$ cat config.mk
export PLATFORM = asap7
export DESIGN_NAME = mem_ctrl
export DESIGN_NICKNAME = d
export VERILOG_FILES = /design/src/rtl/mem_ctrl.sv
export SDC_FILE = /design/constraint.sdc
export NUM_CORES = 1
export LEC_CHECK = 0
export BUFFER_PORTS_ARGS = -buffer_cell BUFx2_ASAP7_75t_R
export CAP_MARGIN = 20
export CORE_ASPECT_RATIO = 0.7
export CORE_MARGIN = 1
export CORE_UTILIZATION = 29
export CORNER = BC
export DETAILED_ROUTE_END_ITERATION = 7
export PLACE_DENSITY = 0.46
export REMOVE_ABC_BUFFERS = 1
export SLEW_MARGIN = 0
export SYNTH_ARGS = -nofsm -noshare
export SYNTH_HDL_FRONTEND = slang
export SYNTH_SLANG_ARGS = --single-unit
$ cat constraint.sdc
# times in ps, capacitances in fF
create_clock -name clk -period 450 [get_ports clk]
set_clock_uncertainty 5 [all_clocks]
set_input_delay 45 -clock clk [delete_from_list [all_inputs] [get_ports clk]]
set_output_delay 45 -clock clk [all_outputs]
set_load 2 [all_outputs]
$ cat src/rtl/mem_ctrl.sv
// Byte-wide RAM/IO bus sequencer serving instruction fetches and LSB loads/stores.
// Requests are latched as pending. The LSB port has priority whenever the bus is idle.
module mem_ctrl #(
    parameter int         ADDR_W = 32,
    parameter int         DATA_W = 32,
    parameter logic [1:0] IO_SEL = 2'b11
) (
    input  logic              clk,
    input  logic              rst,
    input  logic              rdy,
    input  logic              start_sign_from_if,
    input  logic [ADDR_W-1:0] pc_from_if,
    output logic              finish_sign_to_if,
    output logic [DATA_W-1:0] inst_to_if,
    input  logic              start_sign_from_lsb,
    input  logic              wr_sign_from_lsb,
    input  logic [ADDR_W-1:0] addr_from_lsb,
    input  logic [1:0]        size_from_lsb,
    input  logic [DATA_W-1:0] data_from_lsb,
    output logic              finish_sign_to_lsb,
    output logic [DATA_W-1:0] data_to_lsb,
    input  logic              rollback_sign_from_ROB,
    input  logic [7:0]        mem_din,
    output logic [7:0]        mem_dout,
    output logic [ADDR_W-1:0] mem_a,
    output logic              mem_wr,
    input  logic              io_buffer_full
);

    typedef enum logic [1:0] {IDLE, IF_READ, LSB_READ, LSB_WRITE} state_t;

    state_t              state;
    logic                pending_if;
    logic [ADDR_W-1:0]   pc_pend;
    logic                pending_lsb;
    logic                pend_wr;
    logic [ADDR_W-1:0]   pend_addr;
    logic [1:0]          pend_size;
    logic [DATA_W-1:0]   pend_data;
    logic [ADDR_W-1:0]   op_addr;
    logic [DATA_W-1:0]   op_data;
    logic [2:0]          n_bytes;
    logic [2:0]          step;
    logic [DATA_W-1:0]   rd_buf;
    logic [DATA_W-1:0]   buf_next;
    logic [1:0]          lane;
    logic                mem_wr_q;
    logic                rollback;

    assign rollback = rollback_sign_from_ROB;
    assign mem_wr   = mem_wr_q & rdy;

    function automatic logic [2:0] size_to_n(input logic [1:0] size);
        case (size)
            2'd0:    size_to_n = 3'd1;
            2'd1:    size_to_n = 3'd2;
            default: size_to_n = 3'd4;
        endcase
    endfunction

    function automatic logic io_stall(input logic [ADDR_W-1:0] addr, input logic full);
        io_stall = (addr[17:16] == IO_SEL) && full;
    endfunction

    // Byte arriving on mem_din belongs to the address issued two edges earlier.
    always_comb begin
        lane     = step[1:0] - 2'd2;
        buf_next = rd_buf;
        buf_next[{lane, 3'b000} +: 8] = mem_din;
    end

    always_ff @(posedge clk) begin
        if (rst) begin
            state              <= IDLE;
            pending_if         <= 1'b0;
            pc_pend            <= '0;
            pending_lsb        <= 1'b0;
            pend_wr            <= 1'b0;
            pend_addr          <= '0;
            pend_size          <= '0;
            pend_data          <= '0;
            op_addr            <= '0;
            op_data            <= '0;
            n_bytes            <= '0;
            step               <= '0;
            rd_buf             <= '0;
            mem_wr_q           <= 1'b0;
            mem_a              <= '0;
            mem_dout           <= '0;
            finish_sign_to_if  <= 1'b0;
            finish_sign_to_lsb <= 1'b0;
            inst_to_if         <= '0;
            data_to_lsb        <= '0;
        end else if (rdy) begin
            finish_sign_to_if  <= 1'b0;
            finish_sign_to_lsb <= 1'b0;
            case (state)
                IDLE: begin
                    if (pending_lsb && !(rollback && !pend_wr)) begin
                        pending_lsb <= 1'b0;
                        op_data     <= pend_data;
                        n_bytes     <= size_to_n(pend_size);
                        rd_buf      <= '0;
                        if (pend_wr) begin
                            state <= LSB_WRITE;
                            if (io_stall(pend_addr, io_buffer_full)) begin
                                mem_wr_q <= 1'b0;
                                op_addr  <= pend_addr;
                                step     <= 3'd0;
                            end else begin
                                mem_a    <= pend_addr;
                                mem_dout <= pend_data[7:0];
                                mem_wr_q <= 1'b1;
                                op_addr  <= pend_addr + ADDR_W'(1);
                                step     <= 3'd1;
                            end
                        end else begin
                            state <= LSB_READ;
                            mem_a <= pend_addr;
                            step  <= 3'd1;
                        end
                    end else if (pending_if && !rollback) begin
                        pending_if <= 1'b0;
                        state      <= IF_READ;
                        mem_a      <= pc_pend;
                        n_bytes    <= 3'd4;
                        rd_buf     <= '0;
                        step       <= 3'd1;
                    end
                end
                IF_READ, LSB_READ: begin
                    if (rollback) begin
                        state <= IDLE;
                    end else begin
                        if (step < n_bytes) mem_a <= mem_a + ADDR_W'(1);
                        if (step >= 3'd2) rd_buf <= buf_next;
                        if (step == n_bytes + 3'd1) begin
                            state <= IDLE;
                            if (state == IF_READ) begin
                                inst_to_if        <= buf_next;
                                finish_sign_to_if <= 1'b1;
                            end else begin
                                data_to_lsb        <= buf_next;
                                finish_sign_to_lsb <= 1'b1;
                            end
                        end
                        step <= step + 3'd1;
                    end
                end
                LSB_WRITE: begin
                    if (step == n_bytes) begin
                        mem_wr_q           <= 1'b0;
                        finish_sign_to_lsb <= 1'b1;
                        state              <= IDLE;
                    end else if (io_stall(op_addr, io_buffer_full)) begin
                        mem_wr_q <= 1'b0;
                    end else begin
                        mem_a    <= op_addr;
                        mem_dout <= op_data[{step[1:0], 3'b000} +: 8];
                        mem_wr_q <= 1'b1;
                        op_addr  <= op_addr + ADDR_W'(1);
                        step     <= step + 3'd1;
                    end
                end
                default: state <= IDLE;
            endcase

            // Rollback kills speculative fetches/loads; committed stores survive.
            if (rollback) begin
                pending_if <= 1'b0;
                if (!pend_wr) pending_lsb <= 1'b0;
            end
            if (start_sign_from_if && !rollback) begin
                pending_if <= 1'b1;
                pc_pend    <= pc_from_if;
            end
            if (start_sign_from_lsb && !(rollback && !wr_sign_from_lsb)) begin
                pending_lsb <= 1'b1;
                pend_wr     <= wr_sign_from_lsb;
                pend_addr   <= addr_from_lsb;
                pend_size   <= size_from_lsb;
                pend_data   <= data_from_lsb;
            end
        end
    end

endmodule

==> flow_metrics.env, run 1 <==
export IMPL_status="finished, final reports clean"
export IMPL_dp_cells=2096
export IMPL_period_share=0.732
export IMPL_p_total_mw=2.25
export IMPL_overflow=0
export IMPL_swShare=0.256
export IMPL_max_cap_violations=0
export IMPL_holdPathEnd="state[0]"
export IMPL_synthFlopType="DFFHQNx1"
export IMPL_wl_m2_microns=2920
export IMPL_grt_max_degree=88
export IMPL_r2r_cells=8
export IMPL_drc=0
export IMPL_start_util=0.292
export IMPL_worstPathArrival_ps=379
export IMPL_layout_drive_gt1_share=0.430
export IMPL_cts_tree="built"
export IMPL_synth_area_per_cell_sq_um=0.129
export IMPL_synth_area_sq_um=231
export IMPL_power_share_sequential=0.504
export IMPL_stdcell_count=2326
export IMPL_grt_first_pass_wirelength_microns=9210
export IMPL_synthDistinctLibCells=37
export IMPL_cts_sinks=312
export IMPL_area_delta_synth_final_pct=15.7
export IMPL_multi_input_area_sq_um=121
export IMPL_h_tree_depth=1
export IMPL_core_sq_um=790
export IMPL_drv_slew=0
export IMPL_rsz0062_at_grt="no"
export IMPL_worst_setup_path_start_kind="flip-flop"
export IMPL_cp_max_fo=29
export IMPL_hp_class="input port to flip-flop"
export IMPL_hpwlAfterDp_microns=4160
export IMPL_ys_seq_area_frac=0.394
export IMPL_chipHeight_microns=25.6
export IMPL_wl_per_cell_microns=2.65
export IMPL_path_clk_slew_ps=17
export IMPL_pwr_share_comb=0.126
export IMPL_setup_viol=0
export IMPL_power_leakage_nw=171
export IMPL_dieWidth_microns=35.7
export IMPL_synth_top_area_cell="DFFHQNx1"
export IMPL_wirelength_microns=6160
export IMPL_vias_per_cell=7.69
export IMPL_critical_path_startpoint="step[1]"
export IMPL_timing_rr_end="mem_a[30]"
export IMPL_ir_drop_v=0.00326
export IMPL_dieArea_sq_um=914
export IMPL_io_pins=221
export IMPL_clockPowerShare=0.370
export IMPL_final_hold_viol_count=0
export IMPL_root_buffer="BUFx8"
export IMPL_nNetsFinal=2211
export IMPL_syn_inst=1783
export IMPL_crit_path_end_kind="flip-flop"
export IMPL_ant_nets=0
export IMPL_drt_initial_drc_count=380
export IMPL_p_int_mw=1.67
export IMPL_gp_congestion=0.552
export IMPL_seq_area_sq_um=91.0
export IMPL_synth_async_reset_ratio=0
export IMPL_synth_most_common_cell="DFFHQNx1"
export IMPL_rows=87
export IMPL_clock_fmax_mhz=3040
export IMPL_portBuffers=220
export IMPL_clock_latency_ps=69
export IMPL_worstMarginPinSlew_ps=224
export IMPL_wl_m3_microns=2660
export IMPL_setup_tns_ps=0
export IMPL_fin_crit_ps=329
export IMPL_hold_start="rollback_sign_from_ROB"
export IMPL_synth_warnings=1
export IMPL_r2r_slack_ps=121
export IMPL_cts_buffer_depth=3
export IMPL_r2r_start="step[1]"
export IMPL_powerDensity_nw_per_um2=8440
export IMPL_grt_pass1_vias=16600
export IMPL_vias=17900
export IMPL_required_ps=499
export IMPL_synth_top_area_share=0.394
export IMPL_synth_top_cells_by_area="DFFHQNx1 39%, OA211x2 12%, NAND2x1 10%"
export IMPL_grt_usage=0.0788
export IMPL_slew_headroom=0.299
export IMPL_dr_pass1_iters=4
export IMPL_diodes=0
export IMPL_path_class="flip-flop to flip-flop"
export IMPL_power_net_switching_uw=577
export IMPL_route_m4_wl_microns=375
export IMPL_synth_common_cells="312 x DFFHQNx1, 269 x NAND2x1, 241 x OA211x2, 177 x INVx1, 141 x BUFx2"
export IMPL_min_path_cells=3
export IMPL_fillCellCount=3822
export IMPL_cts_buffers=18
export IMPL_synth_seq_cells=312
export IMPL_post_cts_resized=0
==> metal layers <==
| layer | share of wire | track usage |
|---|---|---|
| M7 | 0 | 0 |
| M6 | 0 | 0 |
| M5 | 0.032 | 0.0143 |
| M4 | 0.061 | 0.0170 |
| M3 | 0.43 | 0.144 |
| M2 | 0.47 | 0.209 |
==> area by class of cell <==
class / count / area share
Clock buffer: 27 / 0.0262
Clock inverter: 4 / 0.00219
Inverter: 177 / 0.0291
Multi-Input combinational cell: 1146 / 0.453
Sequential cell: 312 / 0.341
Tap cell: 218 / 0.0238
Timing Repair Buffer: 442 / 0.124
==> what timing repair did <==
| item | CTS | global route |
|---|---|---|
| hold buffers | 196 | 3 |
| hold endpoints to repair | 106 | 3 |
| setup buffers | 0 | 0 |
| setup endpoints to repair | 0 | 0 |
==> power by group through the flow <==
stage | clock (mW) | combinational (mW) | sequential, mW
after floorplan | 0 | 0.195 | 1.16
after global placement | 0 | 0.246 | 1.17
after detailed placement | 0 | 0.247 | 1.17
after CTS | 0.850 | 0.285 | 1.14
after global routing | 0.880 | 0.299 | 1.14
final | 0.833 | 0.284 | 1.13
==> registers in the layout, indices dropped and copies added, names as in the netlist, 3 cells and up <==
register / count
inst_to_if: 32
pc_pend: 32
op_data: 32
n_bytes: 3
rd_buf: 32
mem_dout: 8
pend_data: 32
op_addr: 32
step: 3
mem_a: 32
pend_addr: 32
data_to_lsb: 32
==> worst max-delay path, stage by stage, from the launching register on <==
cell      delay [ps]
DFFHQNx1          66
XNOR2x2           35
AO33x2            33
AOI221x1          33
NAND2x1           18
AO21x1            30
BUFx3             40
AO21x1            29
AOI21x1            8
==> per-stage QoR <==
stage                util  instance area, sq um  hold WS, ps  setup WS [ps]
detailed placement  0.310                   245         40.6            116
finish              0.338                   267         4.06            121
global placement    0.309                   244         39.8            104
global route        0.338                   267        0.918            112
floorplan               -                   220         34.7          -6.61
CTS                 0.337                   267        0.392            129
==> cells by family after synthesis <==
logic type | share of synthesized area
compound gates | 0.285
xor+xnor | 0.0216
fa+ha+maj | 0.00114
buf+inv | 0.0812
flops | 0.394
simple gates | 0.216
==> cell usage in the layout, fill, tap and decap left out, drive strengths merged, types with 2 or more instances in the layout <==
master and n:
AOI221 4, MAJ 2, OAI21 35, AO211 3, OA22 2, AND2 33, AND3 31, AOI211 25
XOR2 9, AO221 5, DFFHQN 312, NOR2 78, AO32 16, AOI21 23, OR3 61, AND4 3
OAI22 4, BUF 469, NAND3 2, XNOR2 22, OA21 51, OR4 39, AO21 107, NAND2 269
INV 180, OA211 241, OR5 12, OA222 37, OR2 28
==> worst max path at each step <==
| stage | to | slack [ps] | cells past startpoint |
|---|---|---|---|
| after floorplan | op_addr[31] | -7 | 4 |
| after global placement | mem_a[17] | 104 | 8 |
| after detailed placement | mem_a[31] | 116 | 9 |
| after CTS | mem_a[13] | 129 | 8 |
| after global routing | mem_a[13] | 112 | 8 |
| final | mem_a[30] | 121 | 8 |
(Power assumes the default switching activity.)
==> run 2, diff against run 1 <==
--- a/config.mk
+++ b/config.mk
@@ -12,7 +12,7 @@
 export CORE_UTILIZATION = 29
 export CORNER = BC
 export DETAILED_ROUTE_END_ITERATION = 7
-export PLACE_DENSITY = 0.46
+export PLACE_DENSITY = 0.47
 export REMOVE_ABC_BUFFERS = 1
 export SLEW_MARGIN = 0
 export SYNTH_ARGS = -nofsm -noshare
==> constraint.sdc (replaced) <==
# times in ps, capacitances in fF
create_clock -name clk -period 282 [get_ports clk]
set_clock_uncertainty 5 [all_clocks]
set_input_delay 28.2 -clock clk [delete_from_list [all_inputs] [get_ports clk]]
set_output_delay 28.2 -clock clk [all_outputs]
set_load 2 [all_outputs]
==> flow_metrics.env, run 2 (same netlist as run 1, synthesis figures left out) <==
export IMPL_cp_max_fo=5
export IMPL_rows=87
export IMPL_p_total_mw=3.66
export IMPL_min_path_cells=5
export IMPL_r2r_slack_ps=12
export IMPL_fillCellCount=3969
export IMPL_cts_sinks=312
export IMPL_worstPathArrival_ps=326
export IMPL_cts_buffer_depth=3
export IMPL_r2r_start="op_addr[12]"
export IMPL_power_leakage_nw=191
export IMPL_dr_pass1_iters=4
export IMPL_setup_viol=0
export IMPL_cts_setup_buffers=0
export IMPL_start_util=0.292
export IMPL_layout_drive_gt1_share=0.483
export IMPL_wl_m3_microns=2770
export IMPL_fin_crit_ps=270
export IMPL_most_common_layout_cells="548 x BUFx2, 312 x DFFHQNx1, 269 x NAND2x1"
export IMPL_vias_per_cell=7.44
export IMPL_hp_class="input port to flip-flop"
export IMPL_wl_m2_microns=2930
export IMPL_io_pins=221
export IMPL_grt_max_degree=53
export IMPL_hpwlAfterDp_microns=4470
export IMPL_cts_buffers=18
export IMPL_critPathTopFamily="simple AND/OR/NAND/NOR gates"
export IMPL_worst_setup_path_start_kind="flip-flop"
export IMPL_diodes=0
export IMPL_rsz0062_at_grt="no"
export IMPL_hold_start="pc_from_if[25]"
export IMPL_final_common_cell="BUFx2"
export IMPL_drc=0
export IMPL_slew_headroom=0.546
export IMPL_core_sq_um=790
export IMPL_post_cts_resized=0
export IMPL_grt_first_pass_wirelength_microns=9650
export IMPL_portBuffers=220
export IMPL_path_clk_slew_ps=23
export IMPL_required_ps=338
export IMPL_overflow=0
export IMPL_wl_per_cell_microns=2.51
export IMPL_wirelength_microns=6400
export IMPL_path_cells="OR5x1, OR4x1, OR4x1, OR5x1, XOR2x2, AO21x1, OA211x2"
export IMPL_critical_path_buf_inv_count=0
export IMPL_vias=18900
export IMPL_gp_congestion=0.551
export IMPL_final_hold_viol_count=0
export IMPL_drt_initial_drc_count=435
export IMPL_cts_tree="built"
export IMPL_powerDensity_nw_per_um2=12900
export IMPL_dieWidth_microns=35.7
export IMPL_stdcell_count=2544
export IMPL_cp_slowest_cell="OR4x1"
export IMPL_dieArea_sq_um=914
export IMPL_root_buffer="BUFx8"
export IMPL_path_class="flip-flop to flip-flop"
export IMPL_ant_nets=0
export IMPL_clock_fmax_mhz=3710
export IMPL_ir_drop_v=0.00643
export IMPL_holdPathEnd="pc_pend[25]"
export IMPL_period_share=0.956
export IMPL_h_tree_depth=1
export IMPL_worstMarginPinSlew_ps=145
export IMPL_max_cap_violations=0
export IMPL_status="finished, final reports clean"
export IMPL_drv_slew=0
export IMPL_crit_path_end_kind="flip-flop"
export IMPL_slowest_delay_ps=42
export IMPL_area_delta_synth_final_pct=23.2
export IMPL_clock_latency_ps=72
export IMPL_grt_pass1_vias=17800
export IMPL_dp_cells=2187
export IMPL_chipHeight_microns=25.6
export IMPL_timing_rr_end="op_addr[30]"
export IMPL_grt_usage=0.0825
export IMPL_r2r_cells=7
export IMPL_nNetsFinal=2429
export IMPL_route_m4_wl_microns=515
[run 2: power breakdown]
| group | switching (mW) | internal, mW | total [mW] |
|---|---|---|---|
| Clock | 0.623 | 0.701 | 1.32 |
| Combinational | 0.254 | 0.290 | 0.544 |
| Sequential | 0.0496 | 1.74 | 1.79 |
[run 2: worst max-delay path by stage]
stage / startpoint / end / cells past startpoint
3_5_place_dp: op_addr[8] / op_addr[30] / 7
3_3_place_gp: op_addr[8] / op_addr[30] / 7
5_1_grt: mem_a[2] / mem_a[21] / 8
2_1_floorplan: rst / op_addr[31] / 4
6_report: op_addr[12] / op_addr[30] / 7
4_1_cts: mem_a[4] / mem_a[21] / 8
[run 2: stage by stage]
step / util / setup WS, ps / hold slack [ps] / area (sq um) / setup TNS [ps]
2_1_floorplan: - / -158 / 17.9 / 220 / -38485
3_3_place_gp: 0.320 / 17.6 / 39.6 / 253 / 0
3_5_place_dp: 0.320 / 15.7 / 40.0 / 253 / 0
4_1_cts: 0.359 / 14.9 / 0.546 / 284 / 0
5_1_grt: 0.360 / 4.64 / 0.489 / 284 / 0
6_report: 0.360 / 12.4 / 3.99 / 284 / 0
[run 2: worst register-to-register path, delay by kind of cell, from the launching register on]
kind | cells | stage delay [ps]
AO/OA/AOI/OAI | 2 | 31
XOR/XNOR | 1 | 25
flip-flops | 1 | 40
AND/OR/NAND/NOR | 4 | 158
[run 2: layout make-up]
type                       instances  area, sq um  area share
clock buffer                      28         7.09      0.0249
clock inverter                     3        0.219    0.000770
inverter                         177         7.77      0.0273
multi-input combinational       1146          121       0.426
sequential                       312         91.0       0.320
tap                              218         6.36      0.0224
timing repair buffer             660         50.8       0.179
[run 2: per-layer routing]
layer | share of wire | global-route usage | vias up
M7 | 0 | 0 | -
M6 | 0 | 0 | 0
M5 | 0.028 | 0.0128 | 0
M4 | 0.080 | 0.0228 | 185
M3 | 0.43 | 0.152 | 940
M2 | 0.46 | 0.215 | 10500
M1 | - | - | 7310
[run 2: timing repair]
action                                  CTS  global route
hold buffers                            322             4
endpoints found under the hold margin   197             4
endpoints found under the setup margin    0             0
==> run 3, diff against run 2 <==
--- a/config.mk
+++ b/config.mk
@@ -13,7 +13,7 @@
 export CORNER = BC
 export DETAILED_ROUTE_END_ITERATION = 7
 export PLACE_DENSITY = 0.47
-export REMOVE_ABC_BUFFERS = 1
+export SETUP_SLACK_MARGIN = 10.0
 export SLEW_MARGIN = 0
 export SYNTH_ARGS = -nofsm -noshare
 export SYNTH_HDL_FRONTEND = slang
==> flow_metrics.env, run 3 (same netlist as run 1, synthesis figures left out) <==
export IMPL_final_common_cell="BUFx2"
export IMPL_ir_drop_v=0.00548
export IMPL_status="finished, final reports clean"
export IMPL_clock_fmax_mhz=3730
export IMPL_chipHeight_microns=25.6
export IMPL_cp_max_fo=9
export IMPL_p_int_mw=2.82
export IMPL_dr_pass1_iters=4
export IMPL_ant_nets=0
export IMPL_required_ps=336
export IMPL_max_cap_violations=0
export IMPL_portBuffers=220
export IMPL_hp_class="input port to flip-flop"
export IMPL_wl_m2_microns=3130
export IMPL_power_leakage_nw=192
export IMPL_clock_latency_ps=70
export IMPL_period_share=0.951
export IMPL_hpwlAfterDp_microns=4700
export IMPL_grt_use_m2=0.228
export IMPL_powerDensity_nw_per_um2=13300
export IMPL_cts_sinks=312
export IMPL_vias=18700
export IMPL_post_place_ws_ps=15.0
export IMPL_hold_start="data_from_lsb[4]"
export IMPL_layout_drive_gt1_share=0.484
export IMPL_root_buffer="BUFx8"
export IMPL_path_clk_slew_ps=15
export IMPL_cts_tree="built"
export IMPL_syn_nets=1897
export IMPL_power_net_switching_uw=967
export IMPL_fin_crit_ps=268
export IMPL_timing_rr_end="op_addr[29]"
export IMPL_wirelength_microns=6520
export IMPL_vias_per_cell=7.39
export IMPL_busiest_layer="M2"
export IMPL_r2r_start="pend_addr[1]"
export IMPL_final_hold_viol_count=0
export IMPL_use_m4=0.0235
export IMPL_swShare=0.255
export IMPL_slew_headroom=0.364
export IMPL_core_sq_um=790
export IMPL_io_pins=221
export IMPL_drv_slew=0
export IMPL_most_common_layout_cells="545 x BUFx2, 309 x DFFHQNx1, 269 x NAND2x1"
export IMPL_grt_usage=0.0836
export IMPL_power_share_sequential=0.473
export IMPL_gp_congestion=0.554
export IMPL_dieWidth_microns=35.7
export IMPL_overflow=0
export IMPL_m3_usage=0.145
export IMPL_nNetsFinal=2421
export IMPL_rsz0062_at_grt="yes"
export IMPL_wl_m3_microns=2690
export IMPL_min_path_cells=5
export IMPL_start_util=0.292
export IMPL_diodes=0
export IMPL_grt_first_pass_wirelength_microns=9660
export IMPL_worstMarginPinSlew_ps=203
export IMPL_r2r_cells=7
export IMPL_setup_viol=0
export IMPL_clockPowerShare=0.382
export IMPL_worstPathArrival_ps=322
export IMPL_dieArea_sq_um=914
export IMPL_cts_buffers=19
export IMPL_drt_initial_drc_count=372
export IMPL_grt_max_degree=76
export IMPL_holdPathEnd="pend_data[4]"
export IMPL_worst_setup_path_start_kind="flip-flop"
export IMPL_pwr_share_comb=0.145
export IMPL_setup_slack_ps=13.8
export IMPL_drc=0
export IMPL_grt_pass1_vias=17100
export IMPL_h_tree_depth=1
export IMPL_rows=87
export IMPL_route_m4_wl_microns=547
export IMPL_cts_buffer_depth=3
export IMPL_wl_per_cell_microns=2.57
export IMPL_area_delta_synth_final_pct=23.7
export IMPL_crit_path_end_kind="flip-flop"
export IMPL_setup_tns_ps=0
export IMPL_path_class="flip-flop to flip-flop"
export IMPL_r2r_slack_ps=14
-- run 3: timing repair --
| action | 4_1_cts | 5_1_grt |
|---|---|---|
| endpoints found under the hold margin | 143 | 6 |
| gates resized for setup | 0 | 9 |
| hold buffers | 318 | 6 |
| setup endpoints to repair | 0 | 20 |
| setup buffers | 0 | 5 |
-- run 3: power by group through the flow --
| stage | clock (mW) | combinational (mW) | sequential [mW] |
|---|---|---|---|
| after floorplan | 0 | 0.322 | 1.85 |
| after global placement | 0 | 0.445 | 1.85 |
| after detailed placement | 0 | 0.445 | 1.85 |
| after CTS | 1.47 | 0.545 | 1.79 |
| after global routing | 1.52 | 0.577 | 1.79 |
| final | 1.45 | 0.549 | 1.79 |
-- run 3: area by class of cell --
| cell class | count | area, sq um |
|---|---|---|
| inverters | 177 | 7.77 |
| repair buffers | 651 | 50.3 |
| flip-flops and latches | 312 | 91.0 |
| clock inverters | 5 | 1.25 |
| multi-input cells | 1146 | 121 |
| well taps | 218 | 6.36 |
| clock buffers | 27 | 7.65 |
| fillers | 3925 | 505 |
-- run 3: metal layers --
| layer | part of all wire | up-vias |
|---|---|---|
| M4 | 0.084 | 141 |
| M7 | 0 | - |
| M1 | - | 7294 |
| M2 | 0.48 | 10400 |
| M6 | 0 | 0 |
| M5 | 0.024 | 0 |
| M3 | 0.41 | 949 |
-- run 3: worst max-delay path, stage by stage, from the launching register on --
cell and delay, ps:
DFFHQNx2 42, OR4x1 33, OR4x1 31, OR3x1 42, OR4x1 41, XOR2x2 27
OA21x2 14, OA211x2 18
-- run 3: worst max path at each step --
| stage | endpoint | slack, ps | start |
|---|---|---|---|
| 2_1_floorplan | mem_a[31] | 7 | mem_a[3] |
| 3_3_place_gp | op_addr[29] | 13 | pend_addr[1] |
| 3_5_place_dp | op_addr[29] | 15 | pend_addr[1] |
| 4_1_cts | mem_a[8] | 14 | step[2] |
| 5_1_grt | op_addr[29] | 11 | pend_addr[1] |
| 6_report | op_addr[29] | 14 | pend_addr[1] |
-- run 3: per-stage QoR --
step	instance area [sq um]	util	hold slack (ps)	power, mW	instances
final	285	0.361	7.60	3.79	2536
after global routing	285	0.361	-0.102	3.89	2536
after CTS	284	0.360	1.60	3.81	2525
after detailed placement	252	0.319	40.4	2.29	2175
after global placement	252	0.319	39.8	2.29	2175
after floorplan	231	-	34.3	2.17	1783
